**src/rtl/byte_counter_pkg.sv**
```systemverilog
// Shared sizing constants for the byte counter and the I2C master that consumes it.
package byte_counter_pkg;

  localparam int DEF_LEN_W  = 6;
  localparam int MAX_PACKET = 2 ** DEF_LEN_W;

endpackage : byte_counter_pkg

```
**src/rtl/byte_counter.sv**
```systemverilog
// Down-counter of bytes remaining in a packet. It is loaded from packet_length,
// saturates at zero, and flags zero combinationally from the count register.
module byte_counter
  import byte_counter_pkg::*;
#(
  parameter int LEN_W = DEF_LEN_W,
  parameter int CNT_W = LEN_W + 1
) (
  input  logic             clk,
  input  logic             n_rst,
  input  logic             decrement,
  input  logic             load_buffer,
  input  logic [LEN_W-1:0] packet_length,
  output logic             zero
);

  logic [CNT_W-1:0] count;
  logic [CNT_W-1:0] load_value;

  // A length of 0 encodes a full packet of 2**LEN_W bytes.
  assign load_value = (packet_length == '0) ? (CNT_W'(1) << LEN_W)
                                            : CNT_W'(packet_length);

  // NOTE: state is updated with non-blocking assignments so every register samples pre-edge values.
  always_ff @(posedge clk or posedge n_rst) begin
    if (n_rst) begin
      count <= '0;
    end else if (load_buffer) begin
      count <= load_value;
    end else if (decrement && (count != '0)) begin
      count <= count - CNT_W'(1);
    end
  end

  assign zero = (count == '0);

endmodule : byte_counter

```
**config.mk**
```make
export PLATFORM = asap7
export DESIGN_NAME = byte_counter
export DESIGN_NICKNAME = d
export VERILOG_FILES = /design/src/rtl/byte_counter_pkg.sv /design/src/rtl/byte_counter.sv
export SDC_FILE = /design/constraint.sdc
export NUM_CORES = 1
export LEC_CHECK = 0
export ABC_AREA = 1
export BUFFER_PORTS_ARGS = -buffer_cell BUFx4_ASAP7_75t_R
export CAP_MARGIN = 40
export CORE_MARGIN = 1
export CORE_UTILIZATION = 55
export CORNER = BC
export CTS_CLUSTER_DIAMETER = 40
export DETAILED_ROUTE_END_ITERATION = 16
export PLACE_DENSITY = 0.76
export SYNTH_ARGS = -nofsm -noshare
export SYNTH_HDL_FRONTEND = slang
export SYNTH_SLANG_ARGS = --single-unit
```
**constraint.sdc**
```tcl
# times in ps, capacitances in fF
create_clock -name clk -period 365 [get_ports clk]
set_input_delay 18.25 -clock clk [delete_from_list [all_inputs] [get_ports clk]]
set_output_delay 18.25 -clock clk [all_outputs]
set_load 0.5 [all_outputs]
```
==> results of run 1 <==
worst max-delay path by stage:
| stage | cells past startpoint | startpoint | end | slack (ps) |
|---|---|---|---|---|
| after floorplan | 7 | count[4] | count[0] | 215 |
| after global placement | 6 | count[4] | count[1] | 196 |
| after detailed placement | 6 | count[4] | count[2] | 193 |
| after CTS | 6 | count[4] | count[1] | 190 |
| after global routing | 6 | count[4] | count[5] | 183 |
| final | 6 | count[4] | count[1] | 188 |
layout by cell type (no fill, tap or decap), drive strengths merged:
cell type   n
OR4         1
OAI21      13
OR2         2
AND2        2
AOI21       3
TIEHI       7
DFFASRHQN   7
INV        15
NAND2      19
OR3         1
BUF        14
OA21        2
AO21        2
NOR2        9
layout make-up:
| class | instances | area [sq um] |
|---|---|---|
| multi-input combinational | 54 | 5.47 |
| fill | 89 | 3.88 |
| sequential | 7 | 2.65 |
| timing repair buffer | 10 | 1.02 |
| tap | 28 | 0.816 |
| inverter | 15 | 0.671 |
| tie | 7 | 0.306 |
| clock buffer | 4 | 0.292 |
routing by layer:
layer	up-vias	routed length (microns)	track usage, %
M5	0	6	2.55
M1	270	-	-
M6	0	0	0
M2	352	63	13.0
M4	11	11	2.36
M3	38	68	10.7
M7	-	0	0
through the flow:
stage | hold slack [ps] | utilization (%) | area [sq um]
after floorplan | 15.7 | - | 9.39
after global placement | 32.8 | 72.4 | 10.9
after detailed placement | 33.2 | 72.4 | 10.9
after CTS | 4.67 | 74.3 | 11.2
after global routing | 4.31 | 74.3 | 11.2
final | 3.81 | 74.3 | 11.2
synth_stat cells, drive strengths merged:
master,instances
NAND2,19
INV,15
OAI21,13
NOR2,9
DFFASRHQN,7
AOI21,3
AND2,2
AO21,2
BUF,2
OA21,2
OR2,2
OR3,1
OR4,1
TIEHI,1
power by group through the flow:
stage	logic [W]	registers (W)	clock network, W
6_report	0.0000420	0.0000353	0.0000262
5_1_grt	0.0000440	0.0000356	0.0000278
4_1_cts	0.0000420	0.0000353	0.0000263
3_5_place_dp	0.0000418	0.0000358	0
3_3_place_gp	0.0000416	0.0000356	0
2_1_floorplan	0.0000364	0.0000352	0
cell families after synthesis:
group	Yosys count
flops	7
buf+inv	17
other cells	1
simple gates	34
compound gates	20
critical path: stages (launching register included):
cell and delay, ps:
DFFASRHQNx1 56, NAND2x1 19, NOR2x1 17, NAND2x2 14, AOI21x1 32, NAND2x1 22, OAI21x1 11
==> metrics.md, run 1 <==
| Metric | Value |
|---|---|
| H-tree depth | `1` |
| Period utilization | `48.5%` |
| Max FFs per register | `7` |
| Register bit total from synthesis | `7` |
| Synth cell types | `17` |
| DRT antenna net count | `0` |
| Power share of the combinational group | `between 40% and 50%` |
| MaxCap Viol Count | `0` |
| Clock-pin slew on the worst setup and hold paths | `12 ps` |
| Netlist Area Pre-Place | `9.13 sq um` |
| Critical setup path kind | `flop to flop` |
| Initial DRC count | `2` |
| Final setup margin | `between 150 and 200 ps` |
| Worst hold path class | `input pin to asynchronous set/reset pin` |
| Xor-xnor portion of the synthesized cell area | `0%` |
| Clock tree buffer depth | `2` |
| Die ar. | `36.9 sq um` |
| Biggest register | `count` |
| Synth warn | `1` |
| Vias per inst | `5.37` |
| Worst Reg-to-Reg Cells | `6` |
| Post-CTS sizing | `0` |
| CTS root buffer | `BUFx2` |
| Clock period minus worst slack | `177 ps` |
| Arr. time, crit path | `around 200 ps` |
| Switching power | `0.0000435 W` |
| Clock power share | `25.3%` |
| Hold buffers post-CTS | `0` |
| R2R setup slack | `188 ps` |
| Startpoint types | `flop` |
| Critical Path Fanout Max | `10` |
| Fin cells | `125` |
| Final setup viols | `0` |
| Largest regs | `count: 7 flops` |
| Largest family of logic cells by synthesized area | `simple AND/OR/NAND/NOR gates` |
| Worst-skew pair later-pin latency | `28 ps` |
| Seq/Total Area, Yosys | `slightly below 30%` |
| Mean Syn Cell Area | `0.116 sq um` |
| Worst flop-to-flop path startpoint | `count[4]` |
| First-pass GRT wire length | `between 200 and 300 microns` |
| Sink Count | `7` |
| Setup Skew | `around 1.3 ps` |
| DP Worst Slack | `193 ps` |
| Initial Util | `60.4%` |
| Setup TNS | `0 ps` |
| Critical R2R Capture | `count[1]` |
| Internal power | `0.0000601 W` |
| RSZ-0062 raised after global routing | `no` |
| Inserted Diodes | `0` |
| Die span in x | `6.07 microns` |
| Nets | `approximately 110` |
| Total power | `slightly above 0.0001 W` |
| Area added between synthesis and finish | `23.0%` |
| Largest net degree at the start of global routing | `11` |
| Actual slew at the worst max-slew pin | `82.0 ps` |
| Via count | `671` |
| Worst EP required | `between 300 and 400 ps` |
| Core area | `between 15 and 20 sq um` |
| Wire per inst | `1.19 microns` |
| Port buffer count | `10` |
| HPWL after DPL | `119 microns` |
| Total GRT Usage | `5.80%` |
| Final hold violation count | `0` |
| Number of global-route vias before repair | `approximately 620` |
| Setup bufs post-CTS | `0` |
| Num CTS Buffers | `3` |
| Die height | `slightly above 6 microns` |
| FMAX | `5650 MHz` |
| Flop pwr share | `about 34%` |
| Leakage | `about 5.6 nW` |
| Core Rows | `14` |
| Switching portion of total power | `42.0%` |
| Total grt overflow | `0` |
| Yosys top cell by area | `DFFASRHQNx1` |
| Max transition margin | `74.4%` |
| Complex-gate fraction of the synthesized area | `approximately a quarter` |
| Simple-gate share of the synthesized area | `35.3%` |
| Peak VDD IR | `between 2000 and 2500 uV` |
| Boundary pin count | `11` |
| CTS tree | `built` |
| Cells after Synth | `79` |
| DP Cell Count | `between 100 and 150` |
| Setup crit end kind | `flop` |
| Global placement routability congestion | `0.489` |
| Status | `completed` |
| Final wirelength | `149 microns` |
| Ranking of synthesized cells by area | `DFFASRHQNx1 (29%), OAI21x1 (17%), NAND2x1 (15%)` |
| Slew Limit Fails | `0` |
| Yosys top cell area share | `29.1%` |
| Cell Pwr Density | `9220 nW/um^2` |
| Fraction of layout cells with a size suffix above 1 | `25.8%` |
| Adder-Cell Fraction of Synth Area | `0%` |
| Post-route DRC | `0` |
| Initial DRT Pass Iterations | `2` |
No activity file was read; power rests on OpenSTA's default activity.
==> run 2: changes to the inputs <==
- CORE_UTILIZATION: 55 -> 50
- PLACE_DENSITY: 0.76 -> 0.73
- clock period: 365 -> 140 ps (I/O delays scaled with it)
==> run 2 against run 1 <==
Effect of this change: the run now ends with setup timing unresolved; critical path depth rose by 1; sequential share of layout area fell by 3.4 points; flip-flop and latch count did not move; total power rose to 3.0 times the previous value; fmax rose by 14%; clock power rose to 2.5 times the previous value; sequential power rose by 140%; cell count rose by 14%; worst setup slack got worse by 200 ps; routed wire length rose by 4.0%; highest routed layer unchanged.
==> metrics.md, run 2 (synthesis gave the netlist of run 1 again) <==
| Metric | Value |
|---|---|
| Status | `finished, violations left` |
| Failing checks | `setup timing` |
| Total grt overflow | `0` |
| CP Cell Sequence | `NAND2x2 > NOR2x2 > NAND2x2 > BUFx3 > AOI21x1 > BUFx3 > OAI21x1` |
| Wire per inst | `about 1.1 microns` |
| MaxCap Viol Count | `0` |
| Wire length on M3 | `about 75 microns` |
| Final wirelength | `roughly 160 microns` |
| Worst hold path class | `input pin to flop` |
| Core area | `17.1 sq um` |
| First-pass GRT wire length | `291 microns` |
| Global placement routability congestion | `0.485` |
| Max FFs per register | `7` |
| Setup crit end kind | `flop` |
| Final hold violation count | `0` |
| Slew Limit Fails | `0` |
| Initial Util | `53.5%` |
| Initial DRC count | `5` |
| Peak VDD IR | `6470 uV` |
| Crit path max-delay family | `flip-flops` |
| Switching portion of total power | `40.0%` |
| DRT antenna net count | `0` |
| Nets | `around 120` |
| FMAX | `~6500 MHz` |
| Fillcell total | `80` |
| Die ar. | `just under 40 sq um` |
| DP Worst Slack | `-3.18 ps` |
| RSZ-0062 raised after global routing | `yes` |
| Largest regs | `count: 7 flops` |
| Cell Pwr Density | `23600 nW/um^2` |
| Worst EP required | `154 ps` |
| Final setup viols | `8` |
| Switching power | `0.000124 W` |
| Boundary pin count | `11` |
| Total power | `between 0.0003 and 0.0004 W` |
| Leakage | `7.64 nW` |
| Worst Path Buf+Inv | `2` |
| Clock-pin slew on the worst setup and hold paths | `11 ps` |
| Max Used Layer | `M5` |
| Power share of the combinational group | `approximately 51%` |
| Worst-skew pair later-pin latency | `between 20 and 30 ps` |
| Cell area after layout | `about 13 sq um` |
| Post-route DRC | `0` |
| DP Area | `12.2 sq um` |
| CTS tree | `built` |
| Number of global-route vias before repair | `746` |
| Area added between synthesis and finish | `43.9%` |
| Total GRT Usage | `5.54%` |
| Slowest-stage cell, CP | `DFFASRHQNx1` |
| Arr. time, crit path | `~170 ps` |
| Period utilization | `111%` |
| Clock tree buffer depth | `2` |
| Most frequent cells in the layout | `INVx1 (13), OAI21x1 (13), BUFx3 (13)` |
| Internal power | `0.000186 W` |
| Core Rows | `15` |
| Max transition margin | `85.7%` |
| Setup Skew | `around 1.2 ps` |
| Die height | `6.27 microns` |
| Inserted Diodes | `0` |
| Critical setup path kind | `flop to flop` |
| Initial DRT Pass Iterations | `2` |
| Flop pwr share | `27.8%` |
| CTS root buffer | `BUFx2` |
| Port buffer count | `10` |
| Largest net degree at the start of global routing | `11` |
| Fraction of layout cells with a size suffix above 1 | `between 40% and 50%` |
| Fin cells | `143` |
| Num CTS Buffers | `3` |
| Actual slew at the worst max-slew pin | `45.9 ps` |
| Clock power share | `between 20% and 30%` |
| Via count | `710` |
| H-tree depth | `1` |
| Wl on M2 | `63 microns` |
| Biggest register | `count` |
| Die span in x | `6.27 microns` |
| Sink Count | `7` |
| DP Cell Count | `~140` |
| Slowest stage delay, CP | `49 ps` |
| Vias per inst | `4.97` |
| Clock period minus worst slack | `155 ps` |
| Startpoint types | `flop` |
| Final setup margin | `-14.8 ps` |
| Critical Path Fanout Max | `3` |
| M4 routed WL | `12 microns` |
| HPWL after DPL | `about 130 microns` |
==> run 2: worst paths after layout <==
kind	slack [ps]	end	from	cells past startpoint
worst max-delay path	-15	count[4]	count[2]	7
worst min-delay path	0.1	count[6]	packet_length[1]	3
worst max register to register	-15	count[4]	count[2]	7
worst min register to register	53	count[6]	count[6]	2
max in group asynchronous	126	count[5]	n_rst	3
min in group asynchronous	5	count[0]	n_rst	3
==> run 2: final cells by class <==
class                   instances  area [sq um]  area share, %
inverters                      15         0.685           5.22
clock buffers                   4         0.292           2.22
well taps                      30         0.875           6.66
multi-input cells              54          5.76           43.8
tie cells                       7         0.306           2.33
repair buffers                 26          2.57           19.5
flip-flops and latches          7          2.65           20.2
==> run 2: repair_timing <==
action                     in CTS  in global routing
setup endpoints to repair       8                  8
hold buffers                    1                  0
pin swaps                       6                  4
hold endpoints to repair        7                  0
setup buffers                   1                  1
resized for setup               5                  5
==> run 2: power groups by stage <==
stage / Sequential [W] / Clock, W / Combinational, W
after global placement: 0.0000872 / 0 / 0.000143
after CTS: 0.0000861 / 0.0000661 / 0.000149
final: 0.0000860 / 0.0000666 / 0.000157
after global routing: 0.0000864 / 0.0000687 / 0.000164
after detailed placement: 0.0000872 / 0 / 0.000143
after floorplan: 0.0000918 / 0 / 0.0000952
==> run 2: tightest hold or removal path: stages <==
cell	delay, ps
BUFx4	15
OR4x1	12
OAI21x1	6
==> run 2: per-stage QoR <==
stage                     hold slack [ps]  utilization, %  TNS (ps)
after floorplan                      4.44               -     -45.8
after global placement               21.2            71.5     -7.10
after detailed placement             21.4            71.5     -11.2
after CTS                           0.727            75.1     -90.3
after global routing                 1.14            77.0      -136
final                               0.139            77.0      -101
==> run 2: per-layer routing <==
layer	up-vias	global-route usage, %
M7	-	0
M6	0	0
M5	0	1.90
M4	8	2.37
M3	36	10.7
M2	364	12.1
M1	302	-
==> run 3: changes to the inputs <==
- CORE_UTILIZATION: 50 -> 45
- PLACE_DENSITY: 0.73 -> 0.67
==> run 3 against run 2 <==
Effect of this change: the run still ends with setup timing unresolved; clock power up 0.9%; combinational power up 3%; die area up 7.5%; non-clock buffer count up 3; register-to-register slack worse by 2 ps; core utilization down 7.0 points; via count up 4.5%; worst setup slack worse by 1.7 ps; global-route usage up 0.59 points; total power up 1.6%; final area up 1.9%.
==> metrics.md, run 3 (synthesis gave the netlist of run 1 again) <==
| Metric | Value |
|---|---|
| Largest net degree at the start of global routing | `11` |
| Boundary pin count | `11` |
| Worst Path Buf+Inv | `2` |
| H-tree depth | `1` |
| Max FFs per register | `7` |
| Failing checks | `setup timing` |
| Total grt overflow | `0` |
| Total GRT Usage | `6.13%` |
| Initial DRC count | `7` |
| CP Cell Sequence | `NAND2x2 > NOR2x2 > NAND2x2 > BUFx3 > AOI21x1 > BUFx6f > NAND2x1 > OAI21x1` |
| Number of global-route vias before repair | `746` |
| Die height | `6.50 microns` |
| Slew Limit Fails | `0` |
| Status | `finished, violations left` |
| Final setup viols | `8` |
| Die span in x | `6.50 microns` |
| FMAX | `6390 MHz` |
| Final hold violation count | `0` |
| Nets | `127` |
| Sink Count | `7` |
| Critical Path Fanout Max | `5` |
| Most frequent cells in the layout | `BUFx3 (14), INVx1 (13), NAND2x1 (13), OAI21x1 (13), BUFx4 (9)` |
| Setup Skew | `1.18 ps` |
| Slowest-stage cell, CP | `DFFASRHQNx1` |
| Vias per inst | `5.01` |
| Worst hold path class | `input pin to flop` |
| Largest regs | `count: 7 flops` |
| Core Rows | `16` |
| Worst flop-to-flop path startpoint | `count[1]` |
| HPWL after DPL | `133 microns` |
| Post-route DRC | `0` |
| Most common cell after layout, fill and taps aside | `BUFx3` |
| Final wirelength | `174 microns` |
| Core area | `19.1 sq um` |
| Area added between synthesis and finish | `46.6%` |
| Final Util | `70.0%` |
| Inserted Diodes | `0` |
| Fraction of layout cells with a size suffix above 1 | `41.4%` |
| Final setup margin | `-16.4 ps` |
| CTS tree | `built` |
| Biggest register | `count` |
| Worst-skew pair later-pin latency | `28 ps` |
| Slowest stage delay, CP | `49 ps` |
| Arr. time, crit path | `179 ps` |
| Actual slew at the worst max-slew pin | `47.2 ps` |
| Clock tree buffer depth | `2` |
| Setup crit end kind | `flop` |
| Multi-input gate area | `5.64 sq um` |
| RSZ-0062 raised after global routing | `yes` |
| DRT antenna net count | `0` |
| MaxCap Viol Count | `0` |
| Initial Util | `47.7%` |
| Wire per inst | `roughly 1.2 microns` |
| Cell Pwr Density | `23500 nW/um^2` |
| Crit path max-delay family | `simple AND/OR/NAND/NOR gates` |
| Global placement routability congestion | `between 0.4 and 0.5` |
| Clock period minus worst slack | `between 150 and 200 ps` |
| Most frequent CP cell | `NAND2x2` |
| CTS root buffer | `BUFx2` |
| Worst min-delay path startpoint | `decrement` |
| Peak VDD IR | `6720 uV` |
| Fin cells | `approximately 150` |
| Die ar. | `between 40 and 50 sq um` |
| CP startpoint | `count[1]` |
| Storage element area | `2.65 sq um` |
| Num CTS Buffers | `3` |
| Fillcell total | `113` |
| First-pass GRT wire length | `319 microns` |
| Max transition margin | `approximately 85%` |
| Startpoint types | `flop` |
| DP Cell Count | `137` |
| Via count | `742` |
| Period utilization | `112%` |
| Clock-pin slew on the worst setup and hold paths | `11 ps` |
| Initial DRT Pass Iterations | `2` |
| Worst EP required | `163 ps` |
| Leakage | `just under 8 nW` |
| Port buffer count | `10` |
| Critical setup path kind | `flop to flop` |
## run 3: cell count changes in the layout (fill, tap and decap cells not counted)
| cell | before | now |
|---|---|---|
| NAND2x1 | 12 | 13 |
| NAND2x2 | 7 | 6 |
| BUFx2 | 5 | 6 |
| AND2x4 | 1 | 0 |
| BUFx6f | 3 | 4 |
| BUFx3 | 13 | 14 |
| AND2x2 | 1 | 2 |
## run 3: power by group
part           leakage (nW)  switching, W  internal [W]   total, W
clock network         0.174     0.0000296     0.0000376  0.0000672
registers             0.805     0.0000114     0.0000747  0.0000861
logic                  6.75     0.0000840     0.0000772   0.000161
total                  7.73      0.000125      0.000190   0.000314
## run 3: tightest hold or removal path, stage by stage
cell and delay (ps):
BUFx4 17, OR3x1 13, OAI21x1 5
## run 3: area by class of cell
| type | count | share of cell area (%) |
|---|---|---|
| Multi-Input combinational cell | 54 | 42.2 |
| Sequential cell | 7 | 19.8 |
| Clock buffer | 4 | 2.18 |
| Tap cell | 32 | 6.97 |
| Inverter | 15 | 5.12 |
| Timing Repair Buffer | 29 | 21.5 |
| Tie cell | 7 | 2.29 |
## run 3: final timing paths
check,endpoint,slack [ps],depth (start not counted)
max in group asynchronous,count[5],125,3
hold / removal,count[3],3,3
setup / recovery,count[4],-16,8
hold reg to reg,count[6],52,2
min in group asynchronous,count[0],6,3
setup reg to reg,count[4],-16,8
## run 3: layer usage
metal	vias up	wire (microns)	global-route usage, %
M1	308	-	-
M2	389	71	13.1
M3	34	82	11.7
M4	11	11	2.70
M5	0	8	2.66
M6	0	0	0
M7	-	0	0
## run 3: per-stage QoR
step | total power [W] | area, sq um | setup TNS [ps] | hold slack (ps) | setup slack (ps)
floorplan | 0.000187 | 9.39 | -45.8 | 4.44 | -7.86
global placement | 0.000229 | 12.2 | -6.45 | 21.5 | -3.32
detailed placement | 0.000229 | 12.2 | -12.9 | 21.9 | -3.90
CTS | 0.000311 | 13.2 | -96.8 | 0.712 | -14.9
global route | 0.000329 | 13.4 | -151 | 1.37 | -21.0
finish | 0.000314 | 13.4 | -109 | 2.58 | -16.4
## run 3: repair_timing
action / 4_1_cts / 5_1_grt
endpoints found under the setup margin: 8 / 8
pin swaps: 10 / 2
hold buffers: 1 / 1
setup buffers: 4 / 1
hold endpoints to repair: 7 / 1
gates cloned: 1 / 0
resized for setup: 8 / 2
